===== src/rtl/round_timer.sv =====
// Multi-round tick timer: sequences NUM_ROUNDS rounds of ROUND_LEN+1 ticks
// with start, pause and up/down display modes on the 1 Hz clock.
module round_timer #(
  parameter int WIDTH      = 7,
  parameter int ROUND_LEN  = 12,
  parameter int NUM_ROUNDS = 3,
  parameter int RW         = 2
) (
  input  logic             clock_div_1Hz,
  input  logic             total_reset,
  input  logic             start,
  input  logic             pause,
  input  logic             count_down,
  output logic [WIDTH-1:0] current_time,
  output logic [RW-1:0]    round_num,
  output logic             round_reset,
  output logic             game_over,
  output logic [1:0]       state
);

  typedef enum logic [1:0] {
    IDLE   = 2'd0,
    RUN    = 2'd1,
    PAUSED = 2'd2,
    DONE   = 2'd3
  } state_t;

  localparam logic [WIDTH-1:0] LAST_TICK = WIDTH'(ROUND_LEN);
  localparam logic [RW-1:0]    LAST_RND  = RW'(NUM_ROUNDS - 1);

  state_t           st_q, st_d;
  logic [WIDTH-1:0] el_q, el_d;
  logic [RW-1:0]    rn_q, rn_d;
  logic             rr_q, rr_d;
  logic             go_q, go_d;

  always_ff @(posedge clock_div_1Hz) begin
    if (total_reset) begin
      st_q <= IDLE;
      el_q <= '0;
      rn_q <= '0;
      rr_q <= 1'b0;
      go_q <= 1'b0;
    end else begin
      st_q <= st_d;
      el_q <= el_d;
      rn_q <= rn_d;
      rr_q <= rr_d;
      go_q <= go_d;
    end
  end

  always_comb begin
    st_d = st_q;
    el_d = el_q;
    rn_d = rn_q;
    rr_d = rr_q;
    go_d = go_q;
    unique case (st_q)
      IDLE: begin
        el_d = '0;
        rn_d = '0;
        rr_d = 1'b0;
        go_d = 1'b0;
        if (start) begin
          st_d = RUN;
          rr_d = 1'b1;
        end
      end
      RUN: begin
        // pause outranks the wrap so a paused round never loses its last tick
        if (pause) begin
          st_d = PAUSED;
          rr_d = 1'b1;
        end else if (el_q == LAST_TICK) begin
          el_d = '0;
          rr_d = 1'b0;
          if (rn_q == LAST_RND) begin
            st_d = DONE;
            go_d = 1'b1;
          end else begin
            rn_d = rn_q + 1'b1;
          end
        end else begin
          el_d = el_q + 1'b1;
          rr_d = 1'b1;
        end
      end
      PAUSED: begin
        rr_d = 1'b1;
        if (!pause) st_d = RUN;
      end
      DONE: begin
        el_d = '0;
        rr_d = 1'b0;
        go_d = 1'b1;
        if (start) begin
          st_d = RUN;
          rn_d = '0;
          go_d = 1'b0;
          rr_d = 1'b1;
        end
      end
      default: st_d = IDLE;
    endcase
  end

  assign current_time = count_down ? (LAST_TICK - el_q) : el_q;
  assign round_num    = rn_q;
  assign round_reset  = rr_q;
  assign game_over    = go_q;
  assign state        = st_q;

endmodule


===== config.mk =====
export PLATFORM = asap7
export DESIGN_NAME = round_timer
export DESIGN_NICKNAME = d
export VERILOG_FILES = /design/src/rtl/round_timer.sv
export SDC_FILE = /design/constraint.sdc
export NUM_CORES = 1
export LEC_CHECK = 0
export ABC_AREA = 1
export BUFFER_PORTS_ARGS = -buffer_cell BUFx2_ASAP7_75t_R
export CAP_MARGIN = 20
export CORE_MARGIN = 1.2
export CORE_UTILIZATION = 37
export CORNER = BC
export CTS_CLUSTER_SIZE = 25
export DETAILED_ROUTE_END_ITERATION = 10
export PLACE_DENSITY = 0.61
export SLEW_MARGIN = 25
export SYNTH_ARGS = -nofsm -noshare
export SYNTH_HDL_FRONTEND = slang
export SYNTH_SLANG_ARGS = --single-unit

===== constraint.sdc =====
# times in ps, capacitances in fF
create_clock -name clock_div_1Hz -period 385 [get_ports clock_div_1Hz]
set_input_delay 38.5 -clock clock_div_1Hz [delete_from_list [all_inputs] [get_ports clock_div_1Hz]]
set_output_delay 38.5 -clock clock_div_1Hz [all_outputs]
set_load 1 [all_outputs]

==> results of run 1 <==
-- critical path: stages, from the launching register on --
cell,delay [ps]
DFFHQNx1,55
NAND2x2,21
AND2x2,20
NAND2x1,8
AO21x1,17
XOR2x2,23
BUFx2,13
-- cells by family after synthesis --
logic type / Yosys count / synth area share (%)
simple gates: 52 / 37.0
xor+xnor: 7 / 7.17
buf+inv: 25 / 10.7
flops: 13 / 23.9
compound gates: 29 / 21.2
-- cell usage in the layout (no fill, tap or decap), types with 2 or more instances in the layout --
| cell type | synthesis | final |
|---|---|---|
| AND2x2 | 4 | 4 |
| AND3x1 | 2 | 2 |
| AO21x1 | 4 | 4 |
| AOI21x1 | 12 | 12 |
| BUFx2 | 3 | 21 |
| DFFHQNx1 | 13 | 13 |
| INVx1 | 15 | 15 |
| INVx2 | 2 | 2 |
| NAND2x1 | 13 | 13 |
| NAND2x2 | 7 | 7 |
| NAND3x1 | 3 | 3 |
| NOR2x1 | 12 | 12 |
| NOR2x2 | 7 | 7 |
| NOR3x1 | 2 | 2 |
| OA21x2 | 3 | 3 |
| OAI21x1 | 7 | 7 |
| XOR2x2 | 6 | 6 |
-- cell usage after synthesis (3+ instances only) --
cell type / instances / area share, %
OA21x2: 3 / 1.9
AOI21x1: 12 / 8.8
AND2x2: 4 / 2.2
OAI21x1: 7 / 5.1
NAND3x1: 3 / 3.0
BUFx2: 3 / 1.4
NOR2x1: 12 / 6.6
AO21x1: 4 / 2.2
NAND2x2: 7 / 6.4
NAND2x1: 13 / 7.2
DFFHQNx1: 13 / 24
XOR2x2: 6 / 6.1
INVx1: 15 / 4.1
NOR2x2: 7 / 6.4
-- flip-flops by register name, indices dropped and copies added, names as in the netlist --
signal	flops
state	2
round_num	2
el_q	7
round_reset	1
game_over	1
-- worst max path at each step --
stage	end
5_1_grt	current_time[5]
4_1_cts	current_time[5]
3_5_place_dp	current_time[5]
6_report	current_time[5]
3_3_place_gp	current_time[5]
2_1_floorplan	current_time[5]
-- per-layer routing --
| metal | track usage [%] | wire (µm) | vias up |
|---|---|---|---|
| M7 | 0 | 0 | - |
| M6 | 0 | 0 | 0 |
| M5 | 1.25 | 8 | 0 |
| M4 | 1.62 | 14 | 15 |
| M3 | 8.48 | 122 | 33 |
| M2 | 9.44 | 105 | 538 |
| M1 | - | - | 425 |
-- metrics by stage --
step	total power [µW]	util (%)	setup slack [ps]	instance area [µm²]	cells
CTS	239	45.1	157	18.2	188
global route	247	45.1	151	18.2	188
global placement	208	44.4	193	17.9	184
floorplan	194	-	211	15.9	126
finish	237	45.1	157	18.2	188
detailed placement	208	44.4	193	17.9	184
-- cell type report --
type / count / area [µm²]
fill: 221 / 22.1
multi-input combinational: 88 / 10.4
sequential: 13 / 3.79
tap: 46 / 1.34
timing repair buffer: 17 / 1.24
inverter: 20 / 1.12
clock buffer: 4 / 0.292
-- power breakdown --
part | total [µW] | internal (µW) | switching, µW | leakage, µW
Sequential | 77.1 | 64.5 | 12.6 | 0.00212
Clock | 31.6 | 13.8 | 17.7 | 0.000174
Combinational | 128 | 47.0 | 81.3 | 0.00840
Total | 237 | 125 | 112 | 0.0107
==> impl_metrics.ini, run 1 <==
[place]
place_hpwl_um = 215
gp_congestion = 0.469
io_buffers = 17

[grt]
grt_pass1_vias = 988
grt_max_degree = 10
overflow = 0
grt_usage_pct = 4.28
grt_pass1_wl_um = 433

[critical_path]
worst-r2r-cell-count = 6
criticalPathCategory = reg -> out
reg2reg_from = state[1]$_SDFFE_PP0P_
startpoint_type = flop
critPathRequiredTime_ps = 347
crit_start = el_q[1]$_SDFFE_PP0P_
arrival_ps = 190
r2r_slack_ps = 198
path_max_fanout = 5
cp-end-kind = output pin
reg2reg_to = el_q[2]$_SDFFE_PP0P_

[drt]
firstDrtPassIters = 2
drt_iter0_markers = 24
vias = 1011
vias_per_cell = 5.38
drc = 0
routedWlPerCell_um = 1.33
ant_nets = 0
routed_wirelength_um = 250

[timing]
slew_violations = 0
finalCriticalPeriod_ps = 228
period_share_pct = 59.3
finalSetupTns_ps = 0
fmax_ghz = 4.38
hold_slack_ps = 17.0
rsz0062_at_grt = no
hold_viol_final = 0
slew_headroom_pct = 74.5
skew_ps = 2.26
setup_viol_count_final = 0
worstMarginPinSlew_ps = 81.6

[synthesis]
syn_nets = 131
synth_cells = 126
yosys_register_bits = 13
ys_seq_area_share_pct = 23.9
async_flop_share_pct = 0
synth_ff_type = DFFHQNx1
ys_warn_count = 1
synth.distinct_cells = 28
synth.avg_cell_area_um2 = 0.126
syn_area_um2 = 15.9

[hold_path]
hp-start = total_reset
whs_endpoint = round_num[0]$_SDFFE_PP0P_
holdPathStages = 2
min_path_type = in -> reg

[run_status]
status = complete, no violations

[floorplanning]
die_w_um = 8.95
row_count = 23
dieArea_um2 = 80.0
start_util_pct = 39.4
fp.dieH_um = 8.95
core-area_um2 = 40.2
ioPinCount = 18

[final_layout]
syn2layout_area_growth_pct = 14.5
drive_gt1_share_pct = 39.4
antenna_cells = 0
nNetsFinal = 148

[power_and_ir_drop]
peakVddDrop_v = 0.00240
p_per_area_mw_per_mm2 = 13000
p_leak_uw = 0.0107

[clock_network]
post_cts_resized = 0
cts_setup_buffers = 0
cts_tree = built
cts_sinks = 13
path_clk_slew_ps = 19
root_buffer = BUFx2
numCtsBuffers = 3
clock_latency_ps = 31
htree_levels = 1
cts.hold.buffers_added = 0
clk_path_buf_depth = 2

[run]
cap_violations = 0
Power figures use the tool's default switching activity.
==> run 2: changes to the inputs <==
--- a/config.mk
+++ b/config.mk
@@ -13,7 +13,7 @@
 export CORNER = BC
 export CTS_CLUSTER_SIZE = 25
 export DETAILED_ROUTE_END_ITERATION = 10
-export PLACE_DENSITY = 0.61
+export PLACE_DENSITY = 0.63
 export SLEW_MARGIN = 25
 export SYNTH_ARGS = -nofsm -noshare
 export SYNTH_HDL_FRONTEND = slang
==> constraint.sdc (replaced) <==
# times in ps, capacitances in fF
create_clock -name clock_div_1Hz -period 190 [get_ports clock_div_1Hz]
set_input_delay 19 -clock clock_div_1Hz [delete_from_list [all_inputs] [get_ports clock_div_1Hz]]
set_output_delay 19 -clock clock_div_1Hz [all_outputs]
set_load 1 [all_outputs]
==> impl_metrics.ini, run 2 (synthesis gave the netlist of run 1 again) <==
[clock_network]
cts_sinks = 13
clock_latency_ps = 31
htree_levels = 1
root_buffer = BUFx2
cts_tree = built
numCtsBuffers = 3
clk_path_buf_depth = 2
path_clk_slew_ps = 19

[critical_path]
critPathRequiredTime_ps = 171
arrival_ps = 165
startpoint_type = flop
max_stage_delay_ps = 46
path_max_fanout = 2
reg2reg_from = el_q[2]$_SDFFE_PP0P_
r2r_slack_ps = 17
cp-end-kind = output pin
cpMaxStageDelayCell = DFFHQNx2
crit_chain = NOR2x1, AND2x4, NAND2x2, AO21x1, XOR2x2, BUFx3
criticalPathCategory = reg -> out
worst-r2r-cell-count = 8
reg2reg_to = game_over$_SDFFE_PP0P_

[timing]
skew_ps = 2.05
hold_viol_final = 0
slew_violations = 0
worstMarginPinSlew_ps = 48.0
setup_viol_count_final = 0
slew_headroom_pct = 85.0
hold_slack_ps = 9.86
period_share_pct = 96.9
finalCriticalPeriod_ps = 184
rsz0062_at_grt = yes
fmax_ghz = 5.43

[drt]
vias = 1075
wl_m2_um = 106
routed_wirelength_um = 279
ant_nets = 0
routedWlPerCell_um = 1.39
wl_m3_um = 142
vias_per_cell = 5.35
wl_m4_um = 16
drc = 0
drt_iter0_markers = 16
firstDrtPassIters = 2

[floorplanning]
ioPinCount = 18
row_count = 23
core-area_um2 = 40.2
fp.dieH_um = 8.95
die_w_um = 8.95
start_util_pct = 39.4
dieArea_um2 = 80.0

[run]
cap_violations = 0

[grt]
grt_pass1_wl_um = 481
grt_pass1_vias = 1096
overflow = 0
grt_usage_pct = 4.76
grt_max_degree = 10

[final_layout]
syn2layout_area_growth_pct = 23.0
layout_common_cells = 21 x BUFx2, 15 x INVx1, 13 x BUFx3, 12 x NAND2x1, 12 x AOI21x1
nNetsFinal = 161
antenna_cells = 0
drive_gt1_share_pct = 47.1
mostFrequentLayoutCell = BUFx2
largest_reg_flops = 7
top_register = el_q
instances_no_fill = 201

[place]
gp_congestion = 0.470
io_buffers = 17
dp.cells = 190
place_hpwl_um = 227

[run_status]
status = complete, no violations

[power_and_ir_drop]
p_per_area_mw_per_mm2 = 25800
peakVddDrop_v = 0.00523
p_leak_uw = 0.0126

[hold_path]
whs_endpoint = state[1]$_SDFFE_PP0P_
holdPathStages = 4
hp-start = start
min_path_type = in -> reg
==> run 2: area by class of cell <==
type | count | area [µm²]
sequential | 13 | 3.82
fill | 215 | 20.7
tap | 46 | 1.34
clock buffer | 4 | 0.292
timing repair buffer | 30 | 2.38
multi-input combinational | 88 | 10.6
inverter | 20 | 1.12
==> run 2: worst max path at each step <==
stage                                from                   end  slack (ps)
detailed placement   el_q[0]$_SDFFE_PP0P_  el_q[2]$_SDFFE_PP0P_          17
CTS                  el_q[1]$_SDFFE_PP0P_       current_time[5]         0.8
floorplan           state[0]$_SDFFE_PP0P_  el_q[2]$_SDFFE_PP0P_          17
global placement     el_q[0]$_SDFFE_PP0P_  el_q[2]$_SDFFE_PP0P_          17
global route         el_q[0]$_SDFFE_PP0P_       current_time[5]          -1
finish               el_q[3]$_SDFFE_PP0P_       current_time[5]           6
==> run 2: through the flow <==
| step | util (%) | power (µW) | cell area [µm²] | TNS [ps] | worst slack [ps] |
|---|---|---|---|---|---|
| after floorplan | - | 393 | 15.9 | 0 | 17.4 |
| after global placement | 45.7 | 431 | 18.4 | 0 | 16.7 |
| after detailed placement | 45.7 | 433 | 18.4 | 0 | 17.5 |
| after CTS | 47.8 | 503 | 19.2 | 0 | 0.754 |
| after global routing | 48.5 | 523 | 19.5 | -1.13 | -1.13 |
| final | 48.5 | 503 | 19.5 | 0 | 5.82 |
==> run 2: worst max-delay path: cells and delay by family (launching register included) <==
family                    cells  cell delay, ps
DFF                           1              46
and+or+nand+nor               3              36
xor gates and xnor gates      1              24
buffers and inverters         1              12
AOI/OAI and AO/OA             1              16
==> run 2: where the power goes <==
group          switching, µW  internal (µW)  leakage (µW)
combinational            181            109        0.0102
sequential              16.3            131       0.00221
clock                   36.8           28.1      0.000174
==> run 2: what timing repair did <==
action / CTS / global route
setup buffers: 5 / 1
hold endpoints to repair: 2 / 0
hold buffers: 1 / 0
pin swaps: 1 / 4
endpoints found under the setup margin: 3 / 2
gates resized for setup: 2 / 4
==> run 2: routing by layer <==
metal | global-route usage (%) | up-vias | share of wire [%]
M3 | 9.68 | 41 | 51
M4 | 1.20 | 16 | 5.7
M6 | 0 | 0 | 0
M1 | - | 452 | -
M5 | 2.39 | 0 | 4.7
M7 | 0 | - | 0
M2 | 9.88 | 566 | 38
==> run 3: changes to the inputs <==
--- a/config.mk
+++ b/config.mk
@@ -9,11 +9,11 @@
 export BUFFER_PORTS_ARGS = -buffer_cell BUFx2_ASAP7_75t_R
 export CAP_MARGIN = 20
 export CORE_MARGIN = 1.2
-export CORE_UTILIZATION = 37
+export CORE_UTILIZATION = 51
 export CORNER = BC
 export CTS_CLUSTER_SIZE = 25
 export DETAILED_ROUTE_END_ITERATION = 10
-export PLACE_DENSITY = 0.63
+export PLACE_DENSITY = 0.81
 export SLEW_MARGIN = 25
 export SYNTH_ARGS = -nofsm -noshare
 export SYNTH_HDL_FRONTEND = slang
==> impl_metrics.ini, run 3 (synthesis gave the netlist of run 1 again) <==
[place]
gp_congestion = 0.472
placed_area_um2 = 18.2
dp.cells = 184
place_hpwl_um = 219
io_buffers = 17

[final_layout]
fill_cells = 158
nNetsFinal = 160
mostFrequentLayoutCell = BUFx2
instances_no_fill = 194
layout_common_cells = 21 x BUFx2, 15 x INVx1, 12 x NAND2x1, 12 x AOI21x1, 12 x BUFx3
final_area_um2 = 19.2
largest_reg_flops = 7
syn2layout_area_growth_pct = 21.3
top_register = el_q
antenna_cells = 0
fin_util_pct = 64.7
drive_gt1_share_pct = 46.8

[floorplanning]
fp.dieH_um = 7.98
die_w_um = 7.98
ioPinCount = 18
dieArea_um2 = 63.6
row_count = 20
start_util_pct = 53.3
core-area_um2 = 29.7

[grt]
grt_max_degree = 10
grt_pass1_wl_um = 475
grt_pass1_vias = 1089
grt_usage_pct = 6.07
overflow = 0

[timing]
finalCriticalPeriod_ps = 184
fmax_ghz = 5.44
slew_violations = 0
worstMarginPinSlew_ps = 38.8
finalSetupTns_ps = 0
setup_viol_count_final = 0
period_share_pct = 96.8
slew_headroom_pct = 87.9
rsz0062_at_grt = yes
hold_viol_final = 0
skew_ps = 1.77

[drt]
routed_wirelength_um = 275
routedWlPerCell_um = 1.42
ant_nets = 0
drt_iter0_markers = 15
vias_per_cell = 5.70
firstDrtPassIters = 2
vias = 1106
drc = 0

[power_and_ir_drop]
peakVddDrop_v = 0.0111
p_leak_uw = 0.0125
p_per_area_mw_per_mm2 = 26100

[run_status]
status = complete, no violations

[critical_path]
reg2reg_to = game_over$_SDFFE_PP0P_
crit_start = el_q[3]$_SDFFE_PP0P_
cp-end-kind = output pin
critPathRequiredTime_ps = 171
arrival_ps = 165
worst-r2r-cell-count = 8
startpoint_type = flop
reg2reg_from = el_q[2]$_SDFFE_PP0P_
criticalPathCategory = reg -> out
r2r_slack_ps = 18
path_max_fanout = 2

[hold_path]
hp-start = total_reset
min_path_type = in -> reg
holdPathStages = 3
whs_endpoint = round_num[0]$_SDFFE_PP0P_

[clock_network]
cts_sinks = 13
htree_levels = 1
clock_latency_ps = 31
path_clk_slew_ps = 18
clk_path_buf_depth = 2
numCtsBuffers = 3
root_buffer = BUFx2
cts_tree = built

[run]
cap_violations = 0
==> run 3: worst max path at each step <==
stage,to,slack [ps]
6_report,current_time[5],6
5_1_grt,current_time[5],-1
4_1_cts,current_time[5],0.1
3_5_place_dp,current_time[5],19
3_3_place_gp,current_time[5],20
2_1_floorplan,el_q[2]$_SDFFE_PP0P_,17
==> run 3: layout make-up <==
| type | instances | area, µm² | share of cell area, % |
|---|---|---|---|
| multi-input combinational | 88 | 10.6 | 54.8 |
| sequential | 13 | 3.82 | 19.8 |
| timing repair buffer | 29 | 2.29 | 11.9 |
| tap | 40 | 1.17 | 6.06 |
| inverter | 20 | 1.12 | 5.83 |
| clock buffer | 4 | 0.292 | 1.52 |
==> run 3: layer usage <==
| layer | part of all wire, % | wire (µm) | vias to the layer above | track usage (%) |
|---|---|---|---|---|
| M7 | 0 | 0 | - | 0 |
| M6 | 0 | 0 | 0 | 0 |
| M5 | 5.5 | 15 | 0 | 2.36 |
| M4 | 8.7 | 24 | 18 | 1.96 |
| M3 | 49 | 134 | 55 | 11.9 |
| M2 | 37 | 101 | 583 | 13.4 |
| M1 | - | - | 450 | - |
==> run 3: worst max-delay path, cell delays in order (launching register included) <==
cell	delay, ps
DFFHQNx2	46
NOR2x1	13
AND2x4	17
NAND2x2	6
AO21x1	15
XOR2x2	23
BUFx3	12
==> run 3: what timing repair did <==
action | 4_1_cts | 5_1_grt
setup endpoints to repair | 3 | 2
endpoints found under the hold margin | 2 | 0
gates resized for setup | 2 | 4
setup buffers | 5 | 0
pin swaps | 1 | 4
hold buffers | 1 | 0
==> run 3: per-stage QoR <==
step	setup WS [ps]	power [µW]	hold slack (ps)
final	6.08	501	9.86
after global routing	-1.16	521	9.68
after CTS	0.134	500	9.93
after detailed placement	19.2	431	33.8
after global placement	19.7	428	33.9
after floorplan	17.4	393	25.9
==> run 3: power by group <==
part	total [µW]	internal, µW	switching (µW)
combinational	293	109	184
sequential	144	131	13.8
clock	63.6	28.0	35.6
